File: src/rtl/u_imem_arb_pkg.sv
// Shared types and constants for the instruction-SRAM arbiter.
//   imem_arb_st_e : arbiter state (fetch / loader burst / forced IFU slot)
//   imem_own_e    : which requester owns the SRAM in a given cycle
//   IMEM_AW/IMEM_DW : default SRAM address / data widths
//   IMEM_BURST_W  : width of the loader burst counter
package u_imem_arb_pkg;

    localparam int IMEM_AW      = 16;
    localparam int IMEM_DW      = 32;
    localparam int IMEM_BURST_W = 8;

    typedef enum logic [1:0] {
        S_FETCH = 2'd0,
        S_LOAD  = 2'd1,
        S_YIELD = 2'd2
    } imem_arb_st_e;

    typedef enum logic {
        OWN_IFU = 1'b0,
        OWN_LD  = 1'b1
    } imem_own_e;

endpackage

File: src/rtl/u_imem_arb_sat_cnt.sv
// Saturating up-counter used for the arbiter performance counters.
// Only compiled when IMEM_ARB_PERF_EN is defined.
// Ports:
//   clk : clock, rising edge
//   clr : synchronous clear, active-high (dominates inc)
//   inc : count this cycle
//   cnt : current count, holds at all-ones
`ifdef IMEM_ARB_PERF_EN
module u_sat_cnt #(
    parameter int WIDTH = 32
) (
    input  logic             clk,
    input  logic             clr,
    input  logic             inc,
    output logic [WIDTH-1:0] cnt
);

    logic [WIDTH-1:0] r_cnt;

    always_ff @(posedge clk) begin
        if (clr) begin
            r_cnt <= '0;
        end else if (inc && (r_cnt != {WIDTH{1'b1}})) begin
            r_cnt <= r_cnt + 1'b1;
        end
    end

    assign cnt = r_cnt;

endmodule
`endif

File: src/rtl/u_imem_arb.sv
// Instruction-SRAM arbiter between the IFU fetch port and a loader/debug port.
// The loader wins whenever it requests, except in a forced one-cycle IFU slot
// after MAX_BURST consecutive loader grants (disabled in boot/halt mode).
// Read data returns to whichever requester owned the cycle the read issued.
// Optional feature macro: IMEM_ARB_PERF_EN adds perf_stall / perf_ldgnt
// saturating 32-bit counters.
// Ports:
//   clk, rst                     : clock, synchronous active-high reset
//   ifu_a, ifu_e                 : IFU fetch address / enable
//   ifu_stall, ifu_rvld, ifu_rdat: IFU stall, fetch data valid, fetch data
//   ld_req, ld_we, ld_adr, ld_wdat, ld_halt : loader request side
//   ld_gnt, ld_rvld, ld_rdat     : loader grant (comb), read valid, read data
//   mem_e, mem_we, mem_a, mem_wdat, mem_rdat : SRAM macro interface
//   perf_stall, perf_ldgnt       : performance counters (macro only)
module u_imem_arb
    import u_imem_arb_pkg::*;
#(
    parameter int AW        = IMEM_AW,
    parameter int DW        = IMEM_DW,
    parameter int MAX_BURST = 4
) (
    input  logic          clk,
    input  logic          rst,
    input  logic [AW-1:0] ifu_a,
    input  logic          ifu_e,
    output logic          ifu_stall,
    output logic          ifu_rvld,
    output logic [DW-1:0] ifu_rdat,
    input  logic          ld_req,
    input  logic          ld_we,
    input  logic [AW-1:0] ld_adr,
    input  logic [DW-1:0] ld_wdat,
    input  logic          ld_halt,
    output logic          ld_gnt,
    output logic          ld_rvld,
    output logic [DW-1:0] ld_rdat,
    output logic          mem_e,
    output logic          mem_we,
    output logic [AW-1:0] mem_a,
    output logic [DW-1:0] mem_wdat,
    input  logic [DW-1:0] mem_rdat
`ifdef IMEM_ARB_PERF_EN
    ,
    output logic [31:0]   perf_stall,
    output logic [31:0]   perf_ldgnt
`endif
);

    localparam logic [IMEM_BURST_W-1:0] LP_MAX_BURST = IMEM_BURST_W'(MAX_BURST);

    imem_arb_st_e            r_state, w_state_next;
    logic [IMEM_BURST_W-1:0] r_burst_cnt, w_burst_cnt_next, w_cnt_inc;
    imem_own_e               w_own, r_owner;
    logic                    r_rd, r_we;

    // Ownership and SRAM request muxing
    always_comb begin
        w_own = (ld_req && (r_state != S_YIELD)) ? OWN_LD : OWN_IFU;
    end

    assign ld_gnt    = (w_own == OWN_LD);
    assign ifu_stall = ld_gnt || ld_halt;
    assign mem_e     = ld_gnt || (ifu_e && !ld_halt);
    assign mem_we    = ld_gnt && ld_we;
    assign mem_a     = ld_gnt ? ld_adr : ifu_a;
    assign mem_wdat  = mem_we ? ld_wdat : '0;

    // Count of the grant being issued this cycle. Saturates so that a long
    // halt-mode burst can never wrap back below the limit.
    always_comb begin
        w_cnt_inc = 8'd1;
        if (r_state == S_LOAD) begin
            w_cnt_inc = (r_burst_cnt == 8'hFF) ? 8'hFF : (r_burst_cnt + 8'd1);
        end
    end

    // Next state. The limit check uses >= so a halt release in the middle of
    // a long burst still yields at the next grant.
    always_comb begin
        w_state_next     = r_state;
        w_burst_cnt_next = r_burst_cnt;
        unique case (r_state)
            S_FETCH, S_LOAD: begin
                if (ld_gnt) begin
                    w_burst_cnt_next = w_cnt_inc;
                    w_state_next     = (!ld_halt && (w_cnt_inc >= LP_MAX_BURST)) ? S_YIELD : S_LOAD;
                end else begin
                    w_burst_cnt_next = '0;
                    w_state_next     = S_FETCH;
                end
            end
            S_YIELD: begin
                w_burst_cnt_next = '0;
                w_state_next     = S_FETCH;
            end
            default: begin
                w_burst_cnt_next = '0;
                w_state_next     = S_FETCH;
            end
        endcase
    end

    always_ff @(posedge clk) begin
        if (rst) begin
            r_state     <= S_FETCH;
            r_burst_cnt <= '0;
            r_owner     <= OWN_IFU;
            r_rd        <= 1'b0;
            r_we        <= 1'b0;
        end else begin
            r_state     <= w_state_next;
            r_burst_cnt <= w_burst_cnt_next;
            r_owner     <= w_own;
            r_rd        <= mem_e;
            r_we        <= mem_we;
        end
    end

    // Read return: routed by the owner of the issuing cycle
    assign ifu_rvld = r_rd && (r_owner == OWN_IFU);
    assign ld_rvld  = r_rd && (r_owner == OWN_LD) && !r_we;
    assign ifu_rdat = ifu_rvld ? mem_rdat : '0;
    assign ld_rdat  = ld_rvld  ? mem_rdat : '0;

`ifdef IMEM_ARB_PERF_EN
    // Index 0: IFU wanted to fetch but lost its slot; index 1: loader grants
    logic [1:0]  w_perf_inc;
    logic [31:0] w_perf_cnt [2];

    assign w_perf_inc[0] = ifu_stall && ifu_e;
    assign w_perf_inc[1] = ld_gnt;

    for (genvar gi = 0; gi < 2; gi++) begin : g_perf
        u_sat_cnt #(
            .WIDTH (32)
        ) u_cnt (
            .clk (clk),
            .clr (rst),
            .inc (w_perf_inc[gi]),
            .cnt (w_perf_cnt[gi])
        );
    end

    assign perf_stall = w_perf_cnt[0];
    assign perf_ldgnt = w_perf_cnt[1];
`endif

endmodule
File: config.mk
export PLATFORM = ihp-sg13g2
export DESIGN_NAME = u_imem_arb
export DESIGN_NICKNAME = d
export VERILOG_FILES = /design/src/rtl/u_imem_arb_pkg.sv /design/src/rtl/u_imem_arb_sat_cnt.sv /design/src/rtl/u_imem_arb.sv
export SDC_FILE = /design/constraint.sdc
export NUM_CORES = 1
export LEC_CHECK = 0
export ABC_AREA = 1
export ABC_CLOCK_PERIOD_IN_PS = 1300
export BUFFER_PORTS_ARGS = -buffer_cell sg13g2_buf_2
export CAP_MARGIN = 5
export CORE_UTILIZATION = 34
export CTS_BUF_LIST = sg13g2_buf_4 sg13g2_buf_8
export CTS_CLUSTER_DIAMETER = 60
export CTS_CLUSTER_SIZE = 8
export DETAILED_ROUTE_END_ITERATION = 8
export PLACE_DENSITY = 0.83
export RECOVER_POWER = 50
export REMOVE_ABC_BUFFERS = 1
export SKIP_CTS_REPAIR_TIMING = 1
export SYNTH_ARGS = -nofsm -noshare
export SYNTH_HDL_FRONTEND = slang
export SYNTH_SLANG_ARGS = --single-unit
export TNS_END_PERCENT = 20
File: constraint.sdc
create_clock -name clk -period 1.3 [get_ports clk]
set_input_delay 0.065 -clock clk [delete_from_list [all_inputs] [get_ports clk]]
set_output_delay 0.065 -clock clk [all_outputs]
set_load 0.005 [all_outputs]
File: ihp-sg13g2_excerpts/config.mk
# From ihp-sg13g2/config.mk (excerpt)
# The design's config.mk overrides what is set with ?=.
export DONT_USE_CELLS += \
sg13g2_lgcp_1 \
sg13g2_sighold \
sg13g2_slgcp_1 \
sg13g2_dfrbp_2
export MIN_ROUTING_LAYER    ?= Metal2
export MAX_ROUTING_LAYER    ?= Metal5
File: ihp-sg13g2_excerpts/tech.lef
# From ihp-sg13g2/lef/sg13g2_tech.lef (excerpt)
LAYER Metal1
  TYPE ROUTING ;
  DIRECTION HORIZONTAL ;
  PITCH 0.42 ;
  WIDTH 0.16 ;
END Metal1
LAYER Metal2
  TYPE ROUTING ;
  DIRECTION VERTICAL ;
  PITCH 0.48 ;
  WIDTH 0.20 ;
END Metal2
LAYER Metal3
  TYPE ROUTING ;
  DIRECTION HORIZONTAL ;
  PITCH 0.42 ;
  WIDTH 0.20 ;
END Metal3
LAYER Metal4
  TYPE ROUTING ;
  DIRECTION VERTICAL ;
  PITCH 0.48 ;
  WIDTH 0.20 ;
END Metal4
LAYER Metal5
  TYPE ROUTING ;
  DIRECTION HORIZONTAL ;
  PITCH 0.42 ;
  WIDTH 0.20 ;
END Metal5
# From ihp-sg13g2/lef/sg13g2_stdcell.lef (excerpt)
SITE CoreSite
  CLASS CORE ;
  SIZE 0.48 BY 3.78 ;
END CoreSite
File: ihp-sg13g2_excerpts/setRC.tcl
# From ihp-sg13g2/setRC.tcl (excerpt)
# Resistance in kohm and capacitance in pF, per um of wire. Final timing uses extracted values instead.
set_layer_rc -layer Metal2 -resistance 2.53519E-03 -capacitance 1.69121E-04
set_layer_rc -layer Metal3 -resistance 1.54329E-03 -capacitance 1.82832E-04
set_layer_rc -layer Metal4 -resistance 6.31424E-04 -capacitance 1.66454E-04
set_layer_rc -layer Metal5 -resistance 6.84051E-04 -capacitance 8.57431E-05
set_wire_rc -signal -resistance 2.07259E-03 -capacitance 1.73072E-04
set_wire_rc -clock -resistance 2.48603E-03 -capacitance 1.44812E-04
File: ihp-sg13g2_excerpts/cells.lib
/* An excerpt, not the whole library; the values are those that the flow read. It holds, for a
   selection of cell families, the type with the most instances after synthesis (run 1). It also
   covers part of the worst setup path after layout (run 1). Delay tables are given for some arcs of
   that path. Everything else is left out. */
/* ihp-sg13g2/lib/sg13g2_stdcell_typ_1p20V_25C.lib */
library (sg13g2_stdcell_typ_1p20V_25C) {
  delay_model : table_lookup;
  capacitive_load_unit (1,pf);
  leakage_power_unit : "1pW";
  time_unit : "1ns";
  voltage_unit : "1V";
  nom_temperature : 25;
  nom_voltage : 1.2;
  operating_conditions (sg13g2_stdcell_typ_1p20V_25C) {
    process : 1;
    temperature : 25;
    voltage : 1.2;
  }
  lu_table_template (TIMING_DELAY_7x7ds1) {
    variable_1 : input_net_transition;
    variable_2 : total_output_net_capacitance;
  }
  cell (sg13g2_a21oi_1) {
    area : 9.072;
    pin (Y) {
      direction : "output";
      function : "!((A1*A2)+B1)";
      timing () {
        related_pin : "A1";
        timing_sense : negative_unate;
        timing_type : combinational;
        cell_rise (TIMING_DELAY_7x7ds1) {
          index_1 ("0.0186, 0.0966, 0.174, 0.3294, 0.6408, 1.263, 2.5074");
          index_2 ("0.001, 0.0234, 0.039, 0.0648, 0.108, 0.18, 0.3");
          values ( \
            "0.0469102, 0.178703, 0.268736, 0.417645, 0.666346, 1.08112, 1.77306", \
            "0.0726478, 0.211162, 0.301619, 0.450773, 0.700058, 1.11469, 1.80719", \
            "0.0867366, 0.238452, 0.33006, 0.479457, 0.728737, 1.14493, 1.8359", \
            "0.104241, 0.286579, 0.384197, 0.536899, 0.787412, 1.20277, 1.8944", \
            "0.123357, 0.362764, 0.476565, 0.644055, 0.90416, 1.32262, 2.015", \
            "0.142695, 0.469674, 0.613915, 0.814119, 1.10644, 1.5496, 2.25152", \
            "0.167298, 0.610371, 0.806202, 1.06678, 1.42268, 1.93598, 2.69387" \
          );
        }
      }
    }
    pin (A1) {
      direction : "input";
      capacitance : 0.00301392;
    }
    pin (A2) {
      direction : "input";
      capacitance : 0.00304949;
    }
    pin (B1) {
      direction : "input";
      capacitance : 0.00287829;
    }
  }
  cell (sg13g2_buf_2) {
    area : 9.072;
    pin (X) {
      direction : "output";
      function : "A";
      timing () {
        related_pin : "A";
        timing_sense : positive_unate;
        timing_type : combinational;
        cell_fall (TIMING_DELAY_7x7ds1) {
          index_1 ("0.0186, 0.0966, 0.174, 0.3294, 0.6408, 1.263, 2.5074");
          index_2 ("0.001, 0.0468, 0.078, 0.1296, 0.216, 0.36, 0.6");
          values ( \
            "0.0610477, 0.122568, 0.157706, 0.215185, 0.311077, 0.470558, 0.736255", \
            "0.0973287, 0.160149, 0.195372, 0.252816, 0.348678, 0.508213, 0.773823", \
            "0.121182, 0.185907, 0.221283, 0.278717, 0.374545, 0.533945, 0.799671", \
            "0.154834, 0.224317, 0.259635, 0.317004, 0.4127, 0.572011, 0.837483", \
            "0.200369, 0.278554, 0.314848, 0.371552, 0.466412, 0.625818, 0.890958", \
            "0.25536, 0.348347, 0.386094, 0.442896, 0.537948, 0.696205, 0.961124", \
            "0.323575, 0.436744, 0.478766, 0.539276, 0.635419, 0.794093, 1.05872" \
          );
        }
      }
    }
    pin (A) {
      direction : "input";
      capacitance : 0.00261926;
    }
  }
  cell (sg13g2_inv_1) {
    area : 5.4432;
    cell_leakage_power : 63.0032;
    pin (Y) {
      direction : "output";
      function : "!(A)";
    }
    pin (A) {
      direction : "input";
      capacitance : 0.00286745;
    }
  }
  cell (sg13g2_mux2_1) {
    area : 18.144;
    cell_leakage_power : 246.339;
    pin (X) {
      direction : "output";
      function : "(!S*A0)+(S*A1)";
    }
    pin (A0) {
      direction : "input";
      capacitance : 0.00278055;
    }
    pin (A1) {
      direction : "input";
      capacitance : 0.00288461;
    }
    pin (S) {
      direction : "input";
      capacitance : 0.00505031;
    }
  }
  cell (sg13g2_nand2_1) {
    area : 7.2576;
    cell_leakage_power : 81.2456;
    pin (Y) {
      direction : "output";
      function : "!(A*B)";
    }
    pin (A) {
      direction : "input";
      capacitance : 0.00288593;
    }
    pin (B) {
      direction : "input";
      capacitance : 0.00297812;
    }
  }
  cell (sg13g2_nand3_1) {
    area : 9.072;
    pin (Y) {
      direction : "output";
      function : "!(A*B*C)";
      timing () {
        related_pin : "C";
        timing_sense : negative_unate;
        timing_type : combinational;
        cell_fall (TIMING_DELAY_7x7ds1) {
          index_1 ("0.0186, 0.0966, 0.174, 0.3294, 0.6408, 1.263, 2.5074");
          index_2 ("0.001, 0.0234, 0.039, 0.0648, 0.108, 0.18, 0.3");
          values ( \
            "0.0571511, 0.192513, 0.285443, 0.439264, 0.696317, 1.12471, 1.839", \
            "0.0828929, 0.223763, 0.317191, 0.471129, 0.728545, 1.15743, 1.87152", \
            "0.099889, 0.250183, 0.344842, 0.499122, 0.756678, 1.18554, 1.8998", \
            "0.123249, 0.295429, 0.395541, 0.55316, 0.811579, 1.24064, 1.95658", \
            "0.153729, 0.37037, 0.482429, 0.65214, 0.919915, 1.35218, 2.06685", \
            "0.191117, 0.4857, 0.621321, 0.817591, 1.11162, 1.56554, 2.29138", \
            "0.248953, 0.650458, 0.832689, 1.07665, 1.42319, 1.93123, 2.70611" \
          );
        }
      }
    }
    pin (A) {
      direction : "input";
      capacitance : 0.00287977;
    }
    pin (B) {
      direction : "input";
      capacitance : 0.00300949;
    }
    pin (C) {
      direction : "input";
      capacitance : 0.00297917;
    }
  }
  cell (sg13g2_nor2_1) {
    area : 7.2576;
    cell_leakage_power : 82.9235;
    pin (Y) {
      direction : "output";
      function : "!(A+B)";
    }
    pin (A) {
      direction : "input";
      capacitance : 0.00304068;
    }
    pin (B) {
      direction : "input";
      capacitance : 0.00291906;
    }
  }
}
Word-level counts from Yosys, hierarchy flattened
Cells that the tools add are included.

$lt $le $gt $ge: 1. Reductions and logical operators: 14. Bitwise gates (word level): 3. Mux-type cells: 8. Add/subtract/negate cells: 1. Equal/unequal tests: 3.

Operators with widths (count): $mux 32 (3); $mux 16 (1); $mux 8 (2); $add 8x1->8 const B (1); $eq 8x8->1 const B (1); $ge 8x3->1 const B (1); $logic_and 1x1->1 (7); $not 1->1 (3); $reduce_or 3->1 (1); $eq 2x1->1 const B (1); $logic_not 1->1 (2); $logic_not 2->1 (1); $logic_or 1x1->1 (2); $mux 2 (1); $ne 2x2->1 const B (1); $reduce_or 2->1 (1); $mux 1 (1).

Output and inout port bits: 118. Word-level logic and storage cells: 35. Bits in registers: 13.

Depth between registers and ports, before layout
Gate-level depths: netlist (run 1).

Depth in word-level cells: 6. Depth in mapped cells: 11. Depth with buffers taken out: 11.

Least setup slack after synthesis (run 1)
Ideal clock, no wire load.

Path type: reg-to-reg. From: register r_burst_cnt[2]. To: register r_state[1]. Data required time: 1.180 ns. Cell stages (with the launch flop): 11. Path buffers: 0. Data arrival time: 1.016 ns. Path slack: 0.164 ns. Setup time: 0.120 ns. Path through: dfrbpq_1 > nand3_1 > nor3_2 > nand4_1 > nand2_1 > nand2_1 > nand2_1 > nor2b_1 > nand2_2 > nand2_2 > nor2_2.

Cells in the longest elaborated chain, start to end: 6. Elaborated cells between the ends (all ways): 7. Those cells by class: add/sub: 1; order compare: 1; eq/ne: 1; mux: 3; reduce/logical: 1.

Ends and longest elaborated chain: start: declaration (line u_imem_arb.sv:52) `logic [IMEM_BURST_W-1:0] r_burst_cnt, w_burst_cnt_next, w_cnt_inc;`; start signal: assignment (line u_imem_arb.sv:112) `r_burst_cnt <= w_burst_cnt_next;`; $add 8x1->8 or $eq 8x8->1 (tied branches) (line u_imem_arb.sv:73) `w_cnt_inc = (r_burst_cnt == 8'hFF) ? 8'hFF : (r_burst_cnt + 8'd1);`; $mux 8 (*) (line u_imem_arb.sv:73); $mux 8 (*) (line u_imem_arb.sv:72) `if (r_state == S_LOAD) begin`; $ge 8x3->1 (*) (line u_imem_arb.sv:86) `w_state_next = (!ld_halt && (w_cnt_inc >= LP_MAX_BURST)) ? S_YIELD : S_LOAD;`; $logic_and 1x1->1 (*) (line u_imem_arb.sv:86); $mux 2 (*) (line u_imem_arb.sv:86); end signal: assignment (line u_imem_arb.sv:111) `r_state <= w_state_next;`; end: declaration (line u_imem_arb.sv:51) `imem_arb_st_e r_state, w_state_next;`.

Every way passes the cells marked *; elsewhere a longest branch is shown, timed or not. A chain may end at the register's enable or synchronous reset.

Final worst setup path (run 1)
From: register r_burst_cnt[1]. To: register r_state[1].

Same word-level chain as after synthesis.

Cells and area after synthesis (run 1), for the excerpt's cell types
Instances and area: nor2_1 (count 73, total area 529.8 um^2); inv_1 (count 46, total area 250.4 um^2); nand2_1 (count 18, total area 130.6 um^2); mux2_1 (count 16, total area 290.3 um^2); a21oi_1 (count 6, total area 54.4 um^2); nand3_1 (count 1, total area 9.1 um^2); types not in the excerpt (14) (count 78, total area 1239.2 um^2); total (count 238, total area 2503.9 um^2).

Cell delays on the worst setup path of the routed design (run 1)
With extracted wires. A load is pins plus wire; the timer also models wire resistance, so a delay can differ from the table's value at that load.

Path type: reg-to-reg. Launch clock arrival: 0.1772 ns.

Arc by arc: dfrbpq_2 (arc CLK->Q, transitions rise->rise, wire delay to the input 0.0000 ns, input transition 0.0498 ns, load capacitance 0.0115 pF, arc delay 0.1989 ns, output arrival 0.3762 ns); nand3_1 (arc C->Y, transitions rise->fall, wire delay to the input 0.0001 ns, input transition 0.0373 ns, load capacitance 0.0162 pF, arc delay 0.1560 ns, output arrival 0.5322 ns); nor3_2 (arc B->Y, transitions fall->rise, wire delay to the input 0.0002 ns, input transition 0.1526 ns, load capacitance 0.0167 pF, arc delay 0.1744 ns, output arrival 0.7068 ns); nand4_1 (arc C->Y, transitions rise->fall, wire delay to the input 0.0002 ns, input transition 0.1448 ns, load capacitance 0.0107 pF, arc delay 0.1969 ns, output arrival 0.9039 ns); buf_2 (arc A->X, transitions fall->fall, wire delay to the input 0.0001 ns, input transition 0.1536 ns, load capacitance 0.0176 pF, arc delay 0.1381 ns, output arrival 1.0421 ns); a21oi_1 (arc A1->Y, transitions fall->rise, wire delay to the input 0.0002 ns, input transition 0.0426 ns, load capacitance 0.0129 pF, arc delay 0.1259 ns, output arrival 1.1682 ns); nor2_2 (arc A->Y, transitions rise->fall, wire delay to the input 0.0002 ns, input transition 0.1430 ns, load capacitance 0.0069 pF, arc delay 0.0709 ns, output arrival 1.2392 ns); nand2_2 (arc A->Y, transitions fall->rise, wire delay to the input 0.0001 ns, input transition 0.0440 ns, load capacitance 0.0126 pF, arc delay 0.0451 ns, output arrival 1.2844 ns); nand2_2 (arc A->Y, transitions rise->fall, wire delay to the input 0.0002 ns, input transition 0.0400 ns, load capacitance 0.0065 pF, arc delay 0.0463 ns, output arrival 1.3308 ns); nor2_2 (arc B->Y, transitions fall->rise, wire delay to the input 0.0001 ns, input transition 0.0370 ns, load capacitance 0.0030 pF, arc delay 0.0423 ns, output arrival 1.3732 ns).

Data arrival time: 1.3732 ns. Data required time: 1.3612 ns. Path slack: -0.0120 ns.

==> flow_summary.yaml, run 1 <==
die:
  nWellTaps: 0
  rows: 22
  io_pins: 220
  start_util: 0.352
  core_um2: 7110
  die-area_um2: 14600
  die_w_um: 121
  die-height_um: 121
finish:
  antenna_cells: 0
  final_cell_mix: "buf_2, nor2_1, inv_1"
  fin_area_um2: 4810
  final_common_cell: "buf_2"
  area_growth_pct: 92.2
  layout-drive-gt1-share: 0.474
  nNetsFinal: 597
routing:
  viasPerCell: 4.39
  drc_errors: 0
  firstDrtPassIters: 4
  first_iter_violations: 86
  ant_nets: 0
  wirelength_um: 11500
  via_count: 2167
  wl_per_cell_um: 23.3
global_routing:
  antenna_found_initial: 0
  grt_overflow_total: 0
  gr-usage-all-layers: 0.0991
  grt_pass1_wl_um: 15600
  grt_pass1_vias: 2144
  grt_max_degree: 9
clock_network:
  htreeDepth: 1
  cts-root-buf: "buf_4"
  clk_pin_slew_ps: 50
  cts_num_sinks: 13
  cts_buffers: 3
  clock_latency_ps: 180
  cts_tree: "built"
  cts_buffer_depth: 2
synthesis:
  netlist.area_leader.share: 0.254
  netlist_instances: 238
  ys_top_cells_by_area: "dfrbpq_1, nor2_1, nor2b_1"
  ys_ff_latch: 13
  seq_area_frac_synth: 0.254
  yosysTopAreaCell: "dfrbpq_1"
  yosysWarnings: 1
  avgSynthCellArea_um2: 10.5
  synth_cell_types: 20
  synth_area_um2: 2500
timing:
  rsz0062_at_grt: "yes"
  finalCritPeriodShare: 1.01
  fmax_ghz: 0.762
  setup_viol: 2
  skew_ps: 4.89
  slew_headroom: 0.929
  worst_slack_ps: -12.0
  slew_viol_final: 0
  fin_crit_ps: 1310
  tightest_slew_ps: 177
  drv_fanout: 0
  fin_hold_ws_ps: 19.8
  finalHoldViolCount: 0
min_path:
  worst_hold_path_type: "input port to flip-flop"
  whs_path_depth: 2
  worstHoldStart: "rst"
  min_to: "r_we"
placed_design:
  gp_congestion: 0.675
  pre_cts_slack_ps: 16.9
  port_buffers: 219
  place_area_um2: 4660
  hpwlAfterDp_um: 10400
setup_path:
  crit_type: "flip-flop to flip-flop"
  ff2ff_path_depth: 9
  startpoint_type: "flip-flop"
  regToRegEndpoint: "r_state[1]"
  r2r-start: "r_burst_cnt[1]"
  critPathRequiredTime_ps: 1360
  cp_max_fo: 4
  startpoint: "r_burst_cnt[1]"
  worstSetupEndpointType: "flip-flop"
  r2r_slack_ps: -10
  cp.arrival_ps: 1370
outcome:
  status: "finished with violations"
  violations: "negative setup slack"
power:
  vdd_ir_drop_max_v: 0.00362
  power.density_nw_per_um2: 228
  power.leakage_uw: 0.178
run:
  drv_cap: 0
==> per-stage QoR <==
stage               cells  TNS [ps]  power, uW  utilization
CTS                   484     -3.48       1100        0.662
finish                494     -16.0       1100        0.677
global placement      480         0        920        0.656
detailed placement    480         0        928        0.656
global route          494      -546       1150        0.677
floorplan             238    -11250        691            -
==> flip-flops by register name, summed over array words and instances, names as in the netlist <==
register     cells
r_burst_cnt      8
r_state          2
r_we             1
r_owner          1
r_rd             1
==> worst max-delay path, cell delays in order (launching register included) <==
cell and delay, ps:
dfrbpq_2 200, nand3_1 160, nor3_2 170, nand4_1 200, buf_2 140, a21oi_1 130
nor2_2 70, nand2_2 50, nand2_2 50, nor2_2 40
==> power by group <==
group	internal (uW)	switching, uW	total, uW
registers	548	2.41	550
clock network	87.5	86.3	174
logic	215	158	373
total	851	246	1100
==> kinds of logic after synthesis <==
logic type	count (synthesis)	share of synthesized area
XOR/XNOR	3	0.0174
AO/OA/AOI/OAI	9	0.0326
flip-flops	13	0.254
buffers and inverters	58	0.135
other	1	0.00290
AND/OR/NAND/NOR	138	0.442
multiplexers	16	0.116
==> synthesized netlist by cell type <==
| cell | count |
|---|---|
| mux2_1 | 16 |
| xor2_1 | 1 |
| nand2_1 | 18 |
| nor3_1 | 2 |
| nor3_2 | 1 |
| nand2b_1 | 2 |
| nor2_2 | 2 |
| o21ai_1 | 3 |
| nand3b_1 | 1 |
| dfrbpq_1 | 13 |
| nand2_2 | 2 |
| tiehi | 1 |
| nor2b_1 | 35 |
| nor2_1 | 73 |
| nand3_1 | 1 |
| a21oi_1 | 6 |
| inv_1 | 46 |
| xnor2_1 | 2 |
| nand4_1 | 1 |
| buf_1 | 12 |
==> cell type report <==
type | count | area [um^2]
Clock buffer | 3 | 43.5
Clock inverter | 1 | 5.44
Fill cell | 384 | 2290
Inverter | 46 | 250
Multi-Input combinational cell | 166 | 1560
Sequential cell | 13 | 642
Tie cell | 13 | 94.3
Timing Repair Buffer | 252 | 2220
==> how the worst max path moves through the flow <==
stage                      to  slack [ps]  depth (start not counted)
6_report           r_state[1]         -10                          9
5_1_grt        r_burst_cnt[1]        -120                          9
4_1_cts            r_state[1]          -3                         10
3_5_place_dp       r_state[1]          20                         10
3_3_place_gp       r_state[1]         100                         10
2_1_floorplan            r_we        -380                          5
==> metal layers <==
metal / routed length (um) / track usage / vias up / part of all wire
Metal2: 5150 / 0.224 / 914 / 0.45
Metal3: 6040 / 0.177 / 49 / 0.52
Metal1: - / - / 1204 / -
Metal5: 0 / 0 / - / 0
Metal4: 317 / 0 / 0 / 0.028
(Power assumes the default switching activity.)
==> inputs of run 2 (changes only) <==
--- a/config.mk
+++ b/config.mk
@@ -6,15 +6,15 @@
 export NUM_CORES = 1
 export LEC_CHECK = 0
 export ABC_AREA = 1
-export ABC_CLOCK_PERIOD_IN_PS = 1300
+export ABC_CLOCK_PERIOD_IN_PS = 1700
 export BUFFER_PORTS_ARGS = -buffer_cell sg13g2_buf_2
 export CAP_MARGIN = 5
-export CORE_UTILIZATION = 34
+export CORE_UTILIZATION = 37
 export CTS_BUF_LIST = sg13g2_buf_4 sg13g2_buf_8
 export CTS_CLUSTER_DIAMETER = 60
 export CTS_CLUSTER_SIZE = 8
 export DETAILED_ROUTE_END_ITERATION = 8
-export PLACE_DENSITY = 0.83
+export PLACE_DENSITY = 0.89
 export RECOVER_POWER = 50
 export REMOVE_ABC_BUFFERS = 1
 export SKIP_CTS_REPAIR_TIMING = 1
==> constraint.sdc (replaced) <==
create_clock -name clk -period 1.7 [get_ports clk]
set_input_delay 0.085 -clock clk [delete_from_list [all_inputs] [get_ports clk]]
set_output_delay 0.085 -clock clk [all_outputs]
set_load 0.005 [all_outputs]
==> flow_summary.yaml, run 2 (same netlist as run 1, synthesis figures left out) <==
timing:
  setup_tns_ps: 0
  fin_hold_ws_ps: 59.5
  drv_fanout: 0
  slew_headroom: 0.885
  slew_viol_final: 0
  fmax_ghz: 0.740
  fin_crit_ps: 1350
  finalHoldViolCount: 0
  setup_viol: 0
  rsz0062_at_grt: "no"
  finalCritPeriodShare: 0.794
  tightest_slew_ps: 288
  skew_ps: 4.46
finish:
  n_fill_cell: 372
  final_common_cell: "buf_2"
  antenna_cells: 0
  largest_reg_flops: 8
  layout-drive-gt1-share: 0.370
  largestRegisters: "r_burst_cnt (8), r_state (2)"
  final_cell_mix: "buf_2, nor2_1, buf_1"
  nNetsFinal: 581
  area_growth_pct: 82.6
  regMostFlops: "r_burst_cnt"
  fin_area_um2: 4570
  final_core_util: 0.706
setup_path:
  cp_max_fo: 8
  crit_chain: "inv_1 -> o21ai_1 -> buf_1 -> buf_1 -> mux2_1 -> buf_2"
  crit_type: "flip-flop to primary output"
  startpoint: "r_state[1]"
  cp.arrival_ps: 1270
  worstSetupEndpointType: "primary output"
  cp_slowest_cell: "buf_1"
  max_stage_delay_ps: 230
  r2r-start: "r_burst_cnt[2]"
  crit_top_cell: "buf_1"
  critPathRequiredTime_ps: 1620
  startpoint_type: "flip-flop"
global_routing:
  antenna_found_initial: 0
  gr-usage-all-layers: 0.111
  grt_pass1_wl_um: 16300
  grt_max_degree: 9
  grt_pass1_vias: 2157
  grt_overflow_total: 0
outcome:
  status: "complete, no violations"
placed_design:
  gp_congestion: 0.727
  port_buffers: 219
  place_area_um2: 4610
  hpwlAfterDp_um: 10600
run:
  drv_cap: 0
min_path:
  worstHoldStart: "rst"
  worst_hold_path_type: "input port to flip-flop"
die:
  die-area_um2: 13800
  die-height_um: 117
  core_um2: 6480
  io_pins: 220
  start_util: 0.387
  rows: 21
  nWellTaps: 0
  die_w_um: 117
routing:
  first_iter_violations: 87
  wirelength_um: 11600
  via_count: 2138
  drc_errors: 0
  firstDrtPassIters: 4
  viasPerCell: 4.47
  ant_nets: 0
  wl_per_cell_um: 24.3
clock_network:
  cts_num_sinks: 13
  htreeDepth: 1
  cts_buffer_depth: 2
  cts_buffers: 3
  clock_latency_ps: 170
  cts_tree: "built"
  clk_pin_slew_ps: 50
  cts-root-buf: "buf_4"
power:
  power.density_nw_per_um2: 180
  vdd_ir_drop_max_v: 0.00377
  power.leakage_uw: 0.147
run 2: changes by cell type in the layout (fill, tap and decap cells not counted), moves of 2 or more:
| cell | previous run | this run |
|---|---|---|
| nand2_1 | 14 | 18 |
| nand2_2 | 6 | 2 |
| buf_1 | 36 | 67 |
| dfrbpq_1 | 10 | 13 |
| nor3_2 | 3 | 1 |
| dfrbpq_2 | 3 | 0 |
| buf_2 | 216 | 169 |
| nor3_1 | 0 | 2 |
run 2: where the power goes:
part,total [uW],switching [uW],internal [uW]
clock,129,61.9,66.8
combinational,274,120,154
sequential,420,1.83,418
total,823,184,640
run 2: layout make-up:
class | instances | area [um^2] | share of cell area
Clock buffer | 3 | 43.5 | 0.00952
Tie cell | 13 | 94.3 | 0.0206
Sequential cell | 13 | 637 | 0.139
Multi-Input combinational cell | 166 | 1520 | 0.333
Clock inverter | 1 | 5.44 | 0.00119
Timing Repair Buffer | 236 | 2020 | 0.442
Inverter | 46 | 250 | 0.0548
run 2: worst paths after layout:
kind,to,slack (ps),cells past startpoint
worst max-delay path,mem_a[5],350,6
worst min-delay path,r_rd,60,2
worst max register to register,r_state[1],370,10
worst min register to register,r_burst_cnt[1],380,2
run 2: critical path, delay by kind of cell, from the launching register on:
kind	cells	cell delay [ps]
AOI/OAI and AO/OA	1	120
buffers and inverters	4	580
muxes	1	210
DFF	1	180
run 2: metal layers:
metal	wire length, um	global-route usage	vias to the layer above
Metal1	-	-	1170
Metal2	5210	0.250	919
Metal4	394	0.00311	0
Metal5	0	0	-
Metal3	6010	0.197	49
run 2: metrics by stage:
step	std cells	setup slack, ps	total power [uW]
2_1_floorplan	238	24.7	528
3_3_place_gp	474	476	701
3_5_place_dp	474	385	708
4_1_cts	478	353	837
5_1_grt	478	218	865
6_report	478	349	823
